$ cat src/rtl/imem_loader_pkg.sv
// imem_loader_pkg
// Shared definitions for the instruction-memory loader: FSM state encoding,
// the PC that word 0 of instruction memory corresponds to, and the header
// length in bytes.
package imem_loader_pkg;

    typedef enum logic [2:0] {
        ST_IDLE = 3'd0,
        ST_HDR  = 3'd1,
        ST_DATA = 3'd2,
        ST_DONE = 3'd3,
        ST_ERR  = 3'd4
    } state_t;

    localparam logic [31:0] IM_BASE   = 32'h0000_3000;
    localparam int          HDR_BYTES = 4;

    // Word index in instruction memory for a given PC.
    function automatic logic [31:0] im_index(input logic [31:0] pc);
        return (pc - IM_BASE) >> 2;
    endfunction

endpackage

$ cat src/rtl/imem_loader_assembler.sv
// imem_loader_assembler
// Packs a big-endian byte stream into 32-bit words. The first byte of each
// 4-byte group lands in bits [31:24].
// Ports:
//   clk, reset   clock, async active-low reset
//   clear        synchronous clear of the byte counter and shift register
//   byte_en      a byte transfers this cycle
//   in_data      stream byte
//   word_valid   combinational: this transfer completes a word
//   word         the completed word (valid with word_valid)
module imem_loader_assembler
    import imem_loader_pkg::*;
(
    input  logic        clk,
    input  logic        reset,
    input  logic        clear,
    input  logic        byte_en,
    input  logic [7:0]  in_data,
    output logic        word_valid,
    output logic [31:0] word
);

    logic [1:0]  byte_cnt;
    // Only the three earlier bytes of a word need storing; the fourth is
    // taken straight from in_data when the word completes.
    logic [23:0] shift_q;

    always_ff @(posedge clk or negedge reset) begin
        if (!reset) begin
            byte_cnt <= 2'd0;
            shift_q  <= 24'd0;
        end else if (clear) begin
            byte_cnt <= 2'd0;
            shift_q  <= 24'd0;
        end else if (byte_en) begin
            byte_cnt <= byte_cnt + 2'd1;
            shift_q  <= {shift_q[15:0], in_data};
        end
    end

    assign word_valid = byte_en && (byte_cnt == 2'(HDR_BYTES - 1));
    assign word       = {shift_q, in_data};

endmodule

$ cat src/rtl/imem_loader.sv
// imem_loader
// Receives a program image as a byte stream (4-byte header N, then N words),
// writes the words into instruction memory starting at index 0 (PC 0x3000),
// and holds the CPU in reset until the image is complete.
// Ports:
//   clk, reset          clock, async active-low reset
//   in_data/in_valid    byte stream in, in_ready back-pressure out
//   restart             pulse that re-arms the loader from DONE or ERR
//   im_we/im_addr/im_wdata  instruction-memory write port
//   cpu_hold            1 keeps the core in reset
//   done / err          image loaded / header word count too large
//   words_loaded        words written since the last re-arm
module imem_loader
    import imem_loader_pkg::*;
#(
    parameter int DEPTH_LOG2 = 11,
    parameter int CNT_W      = 12
) (
    input  logic                  clk,
    input  logic                  reset,
    input  logic [7:0]            in_data,
    input  logic                  in_valid,
    output logic                  in_ready,
    input  logic                  restart,
    output logic                  im_we,
    output logic [DEPTH_LOG2-1:0] im_addr,
    output logic [31:0]           im_wdata,
    output logic                  cpu_hold,
    output logic                  done,
    output logic                  err,
    output logic [CNT_W-1:0]      words_loaded
);

    localparam logic [31:0] DEPTH_WORDS = 32'd1 << DEPTH_LOG2;

    state_t           state;
    logic [CNT_W-1:0] word_idx;
    logic [CNT_W-1:0] word_total;
    logic             xfer;
    logic             rearm;
    logic             word_valid;
    logic [31:0]      word;

    assign xfer  = in_valid && in_ready;
    assign rearm = restart && ((state == ST_DONE) || (state == ST_ERR));

    imem_loader_assembler u_asm (
        .clk        (clk),
        .reset      (reset),
        .clear      (rearm),
        .byte_en    (xfer),
        .in_data    (in_data),
        .word_valid (word_valid),
        .word       (word)
    );

    always_ff @(posedge clk or negedge reset) begin
        if (!reset) begin
            state      <= ST_IDLE;
            word_idx   <= '0;
            word_total <= '0;
            in_ready   <= 1'b1;
            im_we      <= 1'b0;
            im_addr    <= '0;
            im_wdata   <= '0;
            cpu_hold   <= 1'b1;
            done       <= 1'b0;
            err        <= 1'b0;
        end else begin
            im_we <= 1'b0;
            case (state)
                ST_IDLE: begin
                    if (xfer) state <= ST_HDR;
                end
                ST_HDR: begin
                    if (word_valid) begin
                        // Range check uses the full 32-bit header so a huge N
                        // cannot alias to a small one.
                        if (word == 32'd0) begin
                            state    <= ST_DONE;
                            in_ready <= 1'b0;
                            done     <= 1'b1;
                            cpu_hold <= 1'b0;
                        end else if (word > DEPTH_WORDS) begin
                            state    <= ST_ERR;
                            in_ready <= 1'b0;
                            err      <= 1'b1;
                        end else begin
                            word_total <= word[CNT_W-1:0];
                            state      <= ST_DATA;
                        end
                    end
                end
                ST_DATA: begin
                    if (word_valid) begin
                        im_we    <= 1'b1;
                        im_addr  <= word_idx[DEPTH_LOG2-1:0];
                        im_wdata <= word;
                        word_idx <= word_idx + CNT_W'(1);
                        if (word_idx == word_total - CNT_W'(1)) begin
                            state    <= ST_DONE;
                            in_ready <= 1'b0;
                            done     <= 1'b1;
                            cpu_hold <= 1'b0;
                        end
                    end
                end
                ST_DONE, ST_ERR: begin
                    if (restart) begin
                        state      <= ST_IDLE;
                        word_idx   <= '0;
                        word_total <= '0;
                        in_ready   <= 1'b1;
                        cpu_hold   <= 1'b1;
                        done       <= 1'b0;
                        err        <= 1'b0;
                    end
                end
                default: state <= ST_IDLE;
            endcase
        end
    end

    assign words_loaded = word_idx;

endmodule

$ cat config.mk
export PLATFORM = ihp-sg13g2
export DESIGN_NAME = imem_loader
export DESIGN_NICKNAME = d
export VERILOG_FILES = /design/src/rtl/imem_loader_pkg.sv /design/src/rtl/imem_loader_assembler.sv /design/src/rtl/imem_loader.sv
export SDC_FILE = /design/constraint.sdc
export NUM_CORES = 1
export LEC_CHECK = 0
export ABC_CLOCK_PERIOD_IN_PS = 2200
export BUFFER_PORTS_ARGS = -buffer_cell sg13g2_buf_2
export CORE_MARGIN = 22
export CORE_UTILIZATION = 40
export CTS_CLUSTER_DIAMETER = 150
export DETAILED_ROUTE_END_ITERATION = 12
export PLACE_DENSITY_LB_ADDON = 0.05
export SYNTH_ARGS = -nofsm -noshare
export SYNTH_HDL_FRONTEND = slang
export SYNTH_SLANG_ARGS = --single-unit
$ cat constraint.sdc
create_clock -name clk -period 2.2 [get_ports clk]
set_input_delay 0.33 -clock clk [delete_from_list [all_inputs] [get_ports clk]]
set_output_delay 0.33 -clock clk [all_outputs]
set_load 0.005 [all_outputs]
==> reports/metrics.cfg, run 1 <==
[run_status]
outcome=finished, violations left
violations=max-fanout violations

[worst_setup_path]
r2r_start=word_total[0]
start_kind=register
crit_top_cell=a221oi_1
arrival_ns=2.07
cpMaxStageDelayCell=or4_1
critPathMaxFanout=8
cp_cell_sequence=or4_1 -> nor3_1 -> mux2_2 -> a221oi_1 -> a21oi_2 -> a221oi_1 -> mux2_1
rr_worst_depth=7
max_stage_delay_ns=0.33
rr_endpoint=cpu_hold
cp-end-kind=register
crit_type=reg -> reg
rrSetupSlack_ns=0.31
crit_required_ns=2.38

[timing]
max_freq_mhz=528
period_needed_ns=1.89
rsz0062_at_grt=no
worstMarginPinSlew_ns=0.454
final_max_slew_viol_count=0
fanout_violations=1
setup_tns_ns=0
relSlewSlack_pct=81.9
finClkSkew_ns=0.00432
finalCritPeriodShare_pct=86.1
setup_viol=0
hold_viol=0

[clock_tree]
cts-htree-levels=4
cts_resized=0
clkTransAtPathRegs_ns=0.03
cts_tree=built
post-cts-setup-buffers=0
cts_max_path_buffers=2
cts_buffers=17
cts_sinks=101
clock_latency_ns=0.30
cts-root-buf=buf_8
cts_hold_repair.buffers=0

[min_path]
hold_path_startpoint=in_data[2]
hold_path_end=u_asm.shift_q[2]
hold_depth=3
hold_path_class=in -> reg

[die]
die_h_um=193
die_width_um=193
core_area_sq_mm=0.0219
rows=39
die_area_sq_mm=0.0372
pin_count=72
tapCellCount=0
initial_core_util_pct=40.5

[placed_design]
dpl_cell_area_sq_mm=0.00950
io_buffer_count=71
gp_congestion=0.530
place.detailed.hpwl_um=12900

[synthesis]
ys_seq_elements=101
synth_area_sq_mm=0.00887
yosysSeqAreaShare_pct=55.8
syn_avg_cell_area_sq_um=18.7
syn_nets=487
synth_cells=475
synth_cell_types=32
synth_warnings=1

[power_and_ir_drop]
switchingPower_mw=1.01
p_per_area_mw_per_mm2=504
p_clk_share_pct=31.6
switching_share_pct=19.4
pwr-share-seq_pct=58.7
peakVddDrop_mv=7.23
combPwrFrac_pct=9.7
power_leakage_nw=780
internal_power_mw=4.19

[run]
cap_violations=0

[drt]
drc_errors=0
ant_nets=0
totalWireLength_um=16800
via_per_inst=6.16
drtIter0Drc=156
avgRoutedWirePerCell_um=28.7
wirelength_metal2_um=8150
drt_first_pass_iters=4
vias=3606
wl_metal4_um=115
wl_metal3_um=8530

[finish]
fin_nets=588
drive_above_1_share_pct=17.4
post-route-util_pct=47.2
mostFrequentLayoutCell=dfrbpq_1
most-common-layout-cells=dfrbpq_1 (101), buf_2 (77), nand2_1 (70), mux2_1 (49), buf_1 (40)
final_cell_area_sq_mm=0.0103
syn2layout_area_growth_pct=16.3
antenna_cells=0

[grt]
grt_overflow_total=0
antenna_found_initial=0
gr-usage-all-layers_pct=6.33
grt_first_pass_wirelength_um=26400
grt_pass1_vias=3898
grt_max_degree=17

-- per-stage QoR --
stage	setup slack (ns)	hold slack, ns	power [mW]	instances
2_1_floorplan	0.513	0.278	3.35	475
3_3_place_gp	0.372	0.300	3.58	557
3_5_place_dp	0.318	0.296	3.58	557
4_1_cts	0.320	0.233	5.25	585
5_1_grt	0.155	0.237	5.41	585
6_report	0.306	0.247	5.20	585
-- layer usage --
layer	vias up	global-route usage, %	part of all wire [%]
Metal2	1651	14.2	49
Metal4	0	0	0.68
Metal3	33	11.4	51
Metal5	-	0	0
Metal1	1922	-	-
-- area by class of cell --
cell class / instances / area, sq um
Clock inverter: 11 / 59.9
Sequential cell: 101 / 4950
Clock buffer: 17 / 749
Fill cell: 1294 / 11600
Multi-Input combinational cell: 326 / 3460
Timing Repair Buffer: 120 / 1040
Inverter: 10 / 54.4
-- state kept, by name, indices dropped and copies added (netlist names) --
register / flops
u_asm.shift_q: 24
state: 3
words_loaded: 12
im_we: 1
u_asm.byte_cnt: 2
cpu_hold: 1
im_addr: 11
im_wdata: 32
err: 1
in_ready: 1
word_total: 12
done: 1
-- kinds of logic (layout without fill, tap and decap cells) --
group	after synthesis	in the layout	share of synthesized area, %
flip-flops	101	101	55.8
AO/OA/AOI/OAI	92	92	10.4
XOR/XNOR	10	10	1.64
AND/OR/NAND/NOR	174	174	16.8
multiplexers	50	50	10.3
buffers and inverters	48	158	5.16
-- how the worst max path moves through the flow --
stage | slack, ns | cells past startpoint | startpoint | end
floorplan | 0.51 | 9 | word_total[0] | cpu_hold
global placement | 0.37 | 7 | word_total[1] | done
detailed placement | 0.32 | 7 | word_total[0] | done
CTS | 0.32 | 7 | word_total[0] | cpu_hold
global route | 0.16 | 7 | word_total[0] | done
finish | 0.31 | 7 | word_total[0] | cpu_hold
-- synth_stat cells, drive strengths merged --
cell      n  area, sq um
xnor2     6         87.1
buf      38          403
and2     15          136
xor2      4         58.1
a22oi     3         32.5
mux2     50          909
a21o     13          165
nand2    70          508
or4       1         14.5
nand3b    2         25.4
nor2b     8         72.6
o21ai    32          290
nor2     26          189
nor4     12          131
a221oi    4         58.1
and3      3         38.1
a21oi    40          374
or2       4         36.3
nand4     2         21.8
nand2b    8         72.6
nor3      5         45.4
or3       5         67.1
and4      2         29.0
nand3    11         99.8
inv      10         54.4
dfrbpq  101         4950
-- critical path: cells and delay by family, from the launching register on --
kind             cells  cell delay [ns]
AND/OR/NAND/NOR      2             0.55
AO/OA/AOI/OAI        3             0.56
flip-flops           1             0.23
multiplexers         2             0.43
-- power groups by stage --
stage          Clock, mW  Sequential [mW]  Combinational [mW]
2_1_floorplan          0             2.99               0.353
3_3_place_gp           0             3.08               0.498
3_5_place_dp           0             3.08               0.503
4_1_cts             1.68             3.06               0.507
5_1_grt             1.75             3.08               0.574
6_report            1.64             3.05               0.504
Power figures use the tool's default switching activity.
==> run 2, diff against run 1 <==
--- a/config.mk
+++ b/config.mk
@@ -13,3 +13,2 @@
 export DETAILED_ROUTE_END_ITERATION = 12
-export PLACE_DENSITY_LB_ADDON = 0.05
 export SYNTH_ARGS = -nofsm -noshare
--- a/constraint.sdc
+++ b/constraint.sdc
@@ -3,2 +3,2 @@
 set_output_delay 0.33 -clock clk [all_outputs]
-set_load 0.005 [all_outputs]
+set_load 0.05 [all_outputs]
==> reports/metrics.cfg, run 2 (same netlist as run 1, synthesis figures left out) <==
[worst_setup_path]
rr_endpoint=cpu_hold
crit_required_ns=2.37
cp-end-kind=register
worst-path-buf-inv=0
rr_worst_depth=7
crit_type=reg -> reg
crit_top_cell=a221oi_1
r2r_start=word_total[1]
cpLargestDelayFamily=simple AND/OR/NAND/NOR gates
cp-endpoint=cpu_hold
cp_cell_sequence=or4_1 -> nor3_1 -> mux2_2 -> a221oi_1 -> a21oi_2 -> a221oi_1 -> mux2_1
setup.worst_path.start=word_total[1]
arrival_ns=2.07
max_stage_delay_ns=0.33
crit_cells=7
critPathMaxFanout=8
rrSetupSlack_ns=0.30
cpMaxStageDelayCell=or4_1
start_kind=register

[run]
cap_violations=0

[timing]
fin_hold_ws_ns=0.244
period_needed_ns=1.90
rsz0062_at_grt=no
setup_tns_ns=0
finClkSkew_ns=0.0122
relSlewSlack_pct=89.7
setup_viol=0
fanout_violations=1
hold_viol=0
worstMarginPinSlew_ns=0.259
final_max_slew_viol_count=0
max_freq_mhz=527
finalCritPeriodShare_pct=86.2

[finish]
largest_reg_flops=32
syn2layout_area_growth_pct=16.3
most-common-layout-cells=dfrbpq_1 (101), buf_2 (75), nand2_1 (70), mux2_1 (49), buf_1 (46)
fin_nets=590
seq_area_sq_mm=0.00495
drive_above_1_share_pct=16.7
reg.largest.list=im_wdata (32), u_asm.shift_q (24)
fillers=1281
antenna_cells=0
mostFrequentLayoutCell=dfrbpq_1
regMostFlops=im_wdata
multi_input_area_sq_mm=0.00346

[power_and_ir_drop]
power_leakage_nw=784
peakVddDrop_mv=7.28
p_per_area_mw_per_mm2=511

[placed_design]
gp_congestion=0.515
place.detailed.hpwl_um=12600
io_buffer_count=71

[min_path]
hold_path_class=in -> reg
hold_depth=3

[drt]
vias=3599
drt_first_pass_iters=6
avgRoutedWirePerCell_um=27.6
drtIter0Drc=119
totalWireLength_um=16200
via_per_inst=6.13
wirelength_metal2_um=8310
wl_metal3_um=7760
ant_nets=0
drc_errors=0
top_layer=Metal4
wl_metal4_um=142

[die]
pin_count=72
die_h_um=193
tapCellCount=0
die_width_um=193
initial_core_util_pct=40.5
core_area_sq_mm=0.0219
die_area_sq_mm=0.0372
rows=39

[grt]
grt_pass1_vias=3936
gr-usage-all-layers_pct=6.12
grt_first_pass_wirelength_um=25800
grt_max_degree=17
grt_overflow_total=0
antenna_found_initial=0

[run_status]
outcome=finished, violations left
violations=max-fanout violations

[clock_tree]
cts-root-buf=buf_8
cts_hold_repair.buffers=0
cts_resized=0
post-cts-setup-buffers=0
clkTransAtPathRegs_ns=0.03
cts-htree-levels=4
cts_buffers=17
clock_latency_ns=0.30
cts_tree=built
cts_max_path_buffers=2
cts_sinks=101

-- run 2: power by group --
part,internal (mW),switching (mW),total (mW)
Combinational,0.220,0.347,0.567
Clock,1.10,0.542,1.65
Sequential,2.87,0.185,3.05
-- run 2: metal layers --
metal	vias to the layer above	global-route usage [%]
Metal5	-	0
Metal4	0	0
Metal3	38	10.4
Metal2	1636	14.6
Metal1	1925	-
-- run 2: cell type report --
| type | instances | area share, % |
|---|---|---|
| Sequential cell | 101 | 48.0 |
| Multi-Input combinational cell | 326 | 33.6 |
| Timing Repair Buffer | 122 | 10.1 |
| Clock buffer | 17 | 7.27 |
| Clock inverter | 11 | 0.581 |
| Inverter | 10 | 0.528 |
-- run 2: how the worst min path moves through the flow --
stage                      start                 to  slack (ns)
6_report              in_data[6]   u_asm.shift_q[6]        0.24
4_1_cts               in_data[6]   u_asm.shift_q[6]        0.23
2_1_floorplan           in_ready           in_ready        0.28
5_1_grt               in_data[1]   u_asm.shift_q[1]        0.21
3_5_place_dp                 err                err        0.30
3_3_place_gp   u_asm.shift_q[17]  u_asm.shift_q[17]        0.30
-- run 2: worst min-delay path, stage by stage --
cell,delay (ns)
buf_2,0.09
nand2_1,0.04
a21oi_1,0.05
-- run 2: stage by stage --
stage	utilization (%)	worst slack, ns	total power, mW	instances	area (sq um)
3_3_place_gp	43.4	0.396	3.63	559	9500
5_1_grt	47.1	0.167	5.45	587	10300
6_report	47.1	0.303	5.26	587	10300
2_1_floorplan	-	0.511	3.41	475	8870
4_1_cts	47.1	0.310	5.30	587	10300
3_5_place_dp	43.4	0.314	3.64	559	9500
==> run 3, diff against run 2 <==
--- a/config.mk
+++ b/config.mk
@@ -13,2 +13,3 @@
 export DETAILED_ROUTE_END_ITERATION = 12
+export SLEW_MARGIN = 20
 export SYNTH_ARGS = -nofsm -noshare
==> constraint.sdc (replaced) <==
create_clock -name clk -period 2.2 [get_ports clk]
set_input_delay 0.22 -clock clk [delete_from_list [all_inputs] [get_ports clk]]
set_output_delay 0.22 -clock clk [all_outputs]
set_load 0.05 [all_outputs]
==> reports/metrics.cfg, run 3 (same netlist as run 1, synthesis figures left out) <==
[drt]
wirelength_metal2_um=8580
via_per_inst=6.05
avgRoutedWirePerCell_um=27.5
drc_errors=0
drt_first_pass_iters=4
totalWireLength_um=16100
vias=3547
wl_metal4_um=130
ant_nets=0
wl_metal3_um=7410
drtIter0Drc=143

[worst_setup_path]
cpLargestDelayFamily=compound AO/OA/AOI/OAI gates
crit_type=reg -> reg
rr_worst_depth=7
r2r_start=word_total[1]
cp-end-kind=register
rrSetupSlack_ns=0.33
crit_required_ns=2.37
cp_cell_sequence=or4_1 -> nor3_1 -> mux2_2 -> a221oi_1 -> a21oi_2 -> a221oi_1 -> mux2_1
worst-path-buf-inv=0
start_kind=register
max_stage_delay_ns=0.33
critPathMaxFanout=8
cpMaxStageDelayCell=or4_1
arrival_ns=2.04
crit_top_cell=a221oi_1
rr_endpoint=cpu_hold

[clock_tree]
clkTransAtPathRegs_ns=0.03
cts-htree-levels=4
cts_buffers=17
clock_latency_ns=0.30
cts_tree=built
cts_sinks=101
cts-root-buf=buf_8
post-cts-setup-buffers=0
cts_resized=0
cts_hold_repair.buffers=0
cts_max_path_buffers=2

[finish]
multi_input_area_sq_mm=0.00346
mostFrequentLayoutCell=dfrbpq_1
antenna_cells=0
fin_nets=589
regMostFlops=im_wdata
most-common-layout-cells=dfrbpq_1 (101), buf_2 (77), nand2_1 (70), mux2_1 (49), buf_1 (44)
fillers=1284
syn2layout_area_growth_pct=16.1
drive_above_1_share_pct=16.9
reg.largest.list=im_wdata (32), u_asm.shift_q (24)
final_cell_area_sq_mm=0.0103
seq_area_sq_mm=0.00495
largest_reg_flops=32

[timing]
finClkSkew_ns=0.0128
hold_viol=0
max_freq_mhz=536
worstMarginPinSlew_ns=0.332
finalCritPeriodShare_pct=84.8
setup_viol=0
fanout_violations=1
relSlewSlack_pct=86.7
setup_tns_ns=0
final_max_slew_viol_count=0
setup_slack_ns=0.334
period_needed_ns=1.87
rsz0062_at_grt=no

[run]
cap_violations=0

[placed_design]
dpl_cell_area_sq_mm=0.00948
io_buffer_count=71
place.detailed.hpwl_um=12600
gp_congestion=0.515
place_ws_ns=0.323

[run_status]
outcome=finished, violations left
violations=max-fanout violations

[min_path]
hold_path_startpoint=in_data[1]
hold_path_end=u_asm.shift_q[1]
hold_path_class=in -> reg
hold_depth=3

[die]
rows=39
die_area_sq_mm=0.0372
pin_count=72
tapCellCount=0
initial_core_util_pct=40.5
die_h_um=193
die_width_um=193
core_area_sq_mm=0.0219

[grt]
gr-usage-all-layers_pct=6.00
antenna_found_initial=0
grt_overflow_total=0
grt_first_pass_wirelength_um=25400
grt_max_degree=17
grt_pass1_vias=3814

[power_and_ir_drop]
pwr-share-seq_pct=58.0
combPwrFrac_pct=10.7
p_clk_share_pct=31.3
switchingPower_mw=1.06
internal_power_mw=4.19
switching_share_pct=20.2
p_per_area_mw_per_mm2=511
power_leakage_nw=781
peakVddDrop_mv=29.3

[run 3: cell count changes in the layout (fill, tap and decap cells not counted), sizes merged]
| cell | previous run | this run |
|---|---|---|
| buf | 139 | 138 |
[run 3: power groups by stage]
| stage | registers (mW) | clock network (mW) | logic, mW |
|---|---|---|---|
| after global placement | 3.07 | 0 | 0.550 |
| final | 3.05 | 1.65 | 0.562 |
| after global routing | 3.08 | 1.73 | 0.632 |
| after CTS | 3.05 | 1.67 | 0.566 |
| after floorplan | 3.03 | 0 | 0.382 |
| after detailed placement | 3.08 | 0 | 0.565 |
[run 3: final cells by class]
class / instances / share of cell area (%)
Multi-Input combinational cell: 326 / 33.6
Clock buffer: 17 / 7.28
Sequential cell: 101 / 48.1
Inverter: 10 / 0.529
Timing Repair Buffer: 121 / 9.89
Clock inverter: 11 / 0.582
[run 3: metrics by stage]
stage	instances	utilization (%)	hold WS (ns)	power [mW]
after floorplan	475	-	0.278	3.41
after global placement	558	43.4	0.304	3.62
after detailed placement	558	43.4	0.309	3.64
after CTS	586	47.1	0.129	5.29
after global routing	586	47.1	0.133	5.45
final	586	47.1	0.134	5.25
[run 3: worst max path at each step]
stage,from,to,depth (start not counted)
final,word_total[1],cpu_hold,7
after global routing,word_total[0],cpu_hold,7
after CTS,word_total[1],cpu_hold,7
after detailed placement,word_total[0],done,7
after global placement,word_total[1],cpu_hold,7
after floorplan,word_total[0],done,9
[run 3: metal layers]
metal / track usage [%] / share of wire [%] / vias up
Metal2: 14.9 / 53 / 1579
Metal4: 0 / 0.81 / 4
Metal1: - / - / 1924
Metal3: 9.70 / 46 / 40
Metal5: 0 / 0.074 / -
[run 3: worst reg2reg max path, stage delays in order (launching register included)]
cell and delay [ns]:
dfrbpq_1 0.23, or4_1 0.33, nor3_1 0.21, mux2_2 0.22, a221oi_1 0.25, a21oi_2 0.12
a221oi_1 0.18, mux2_1 0.21
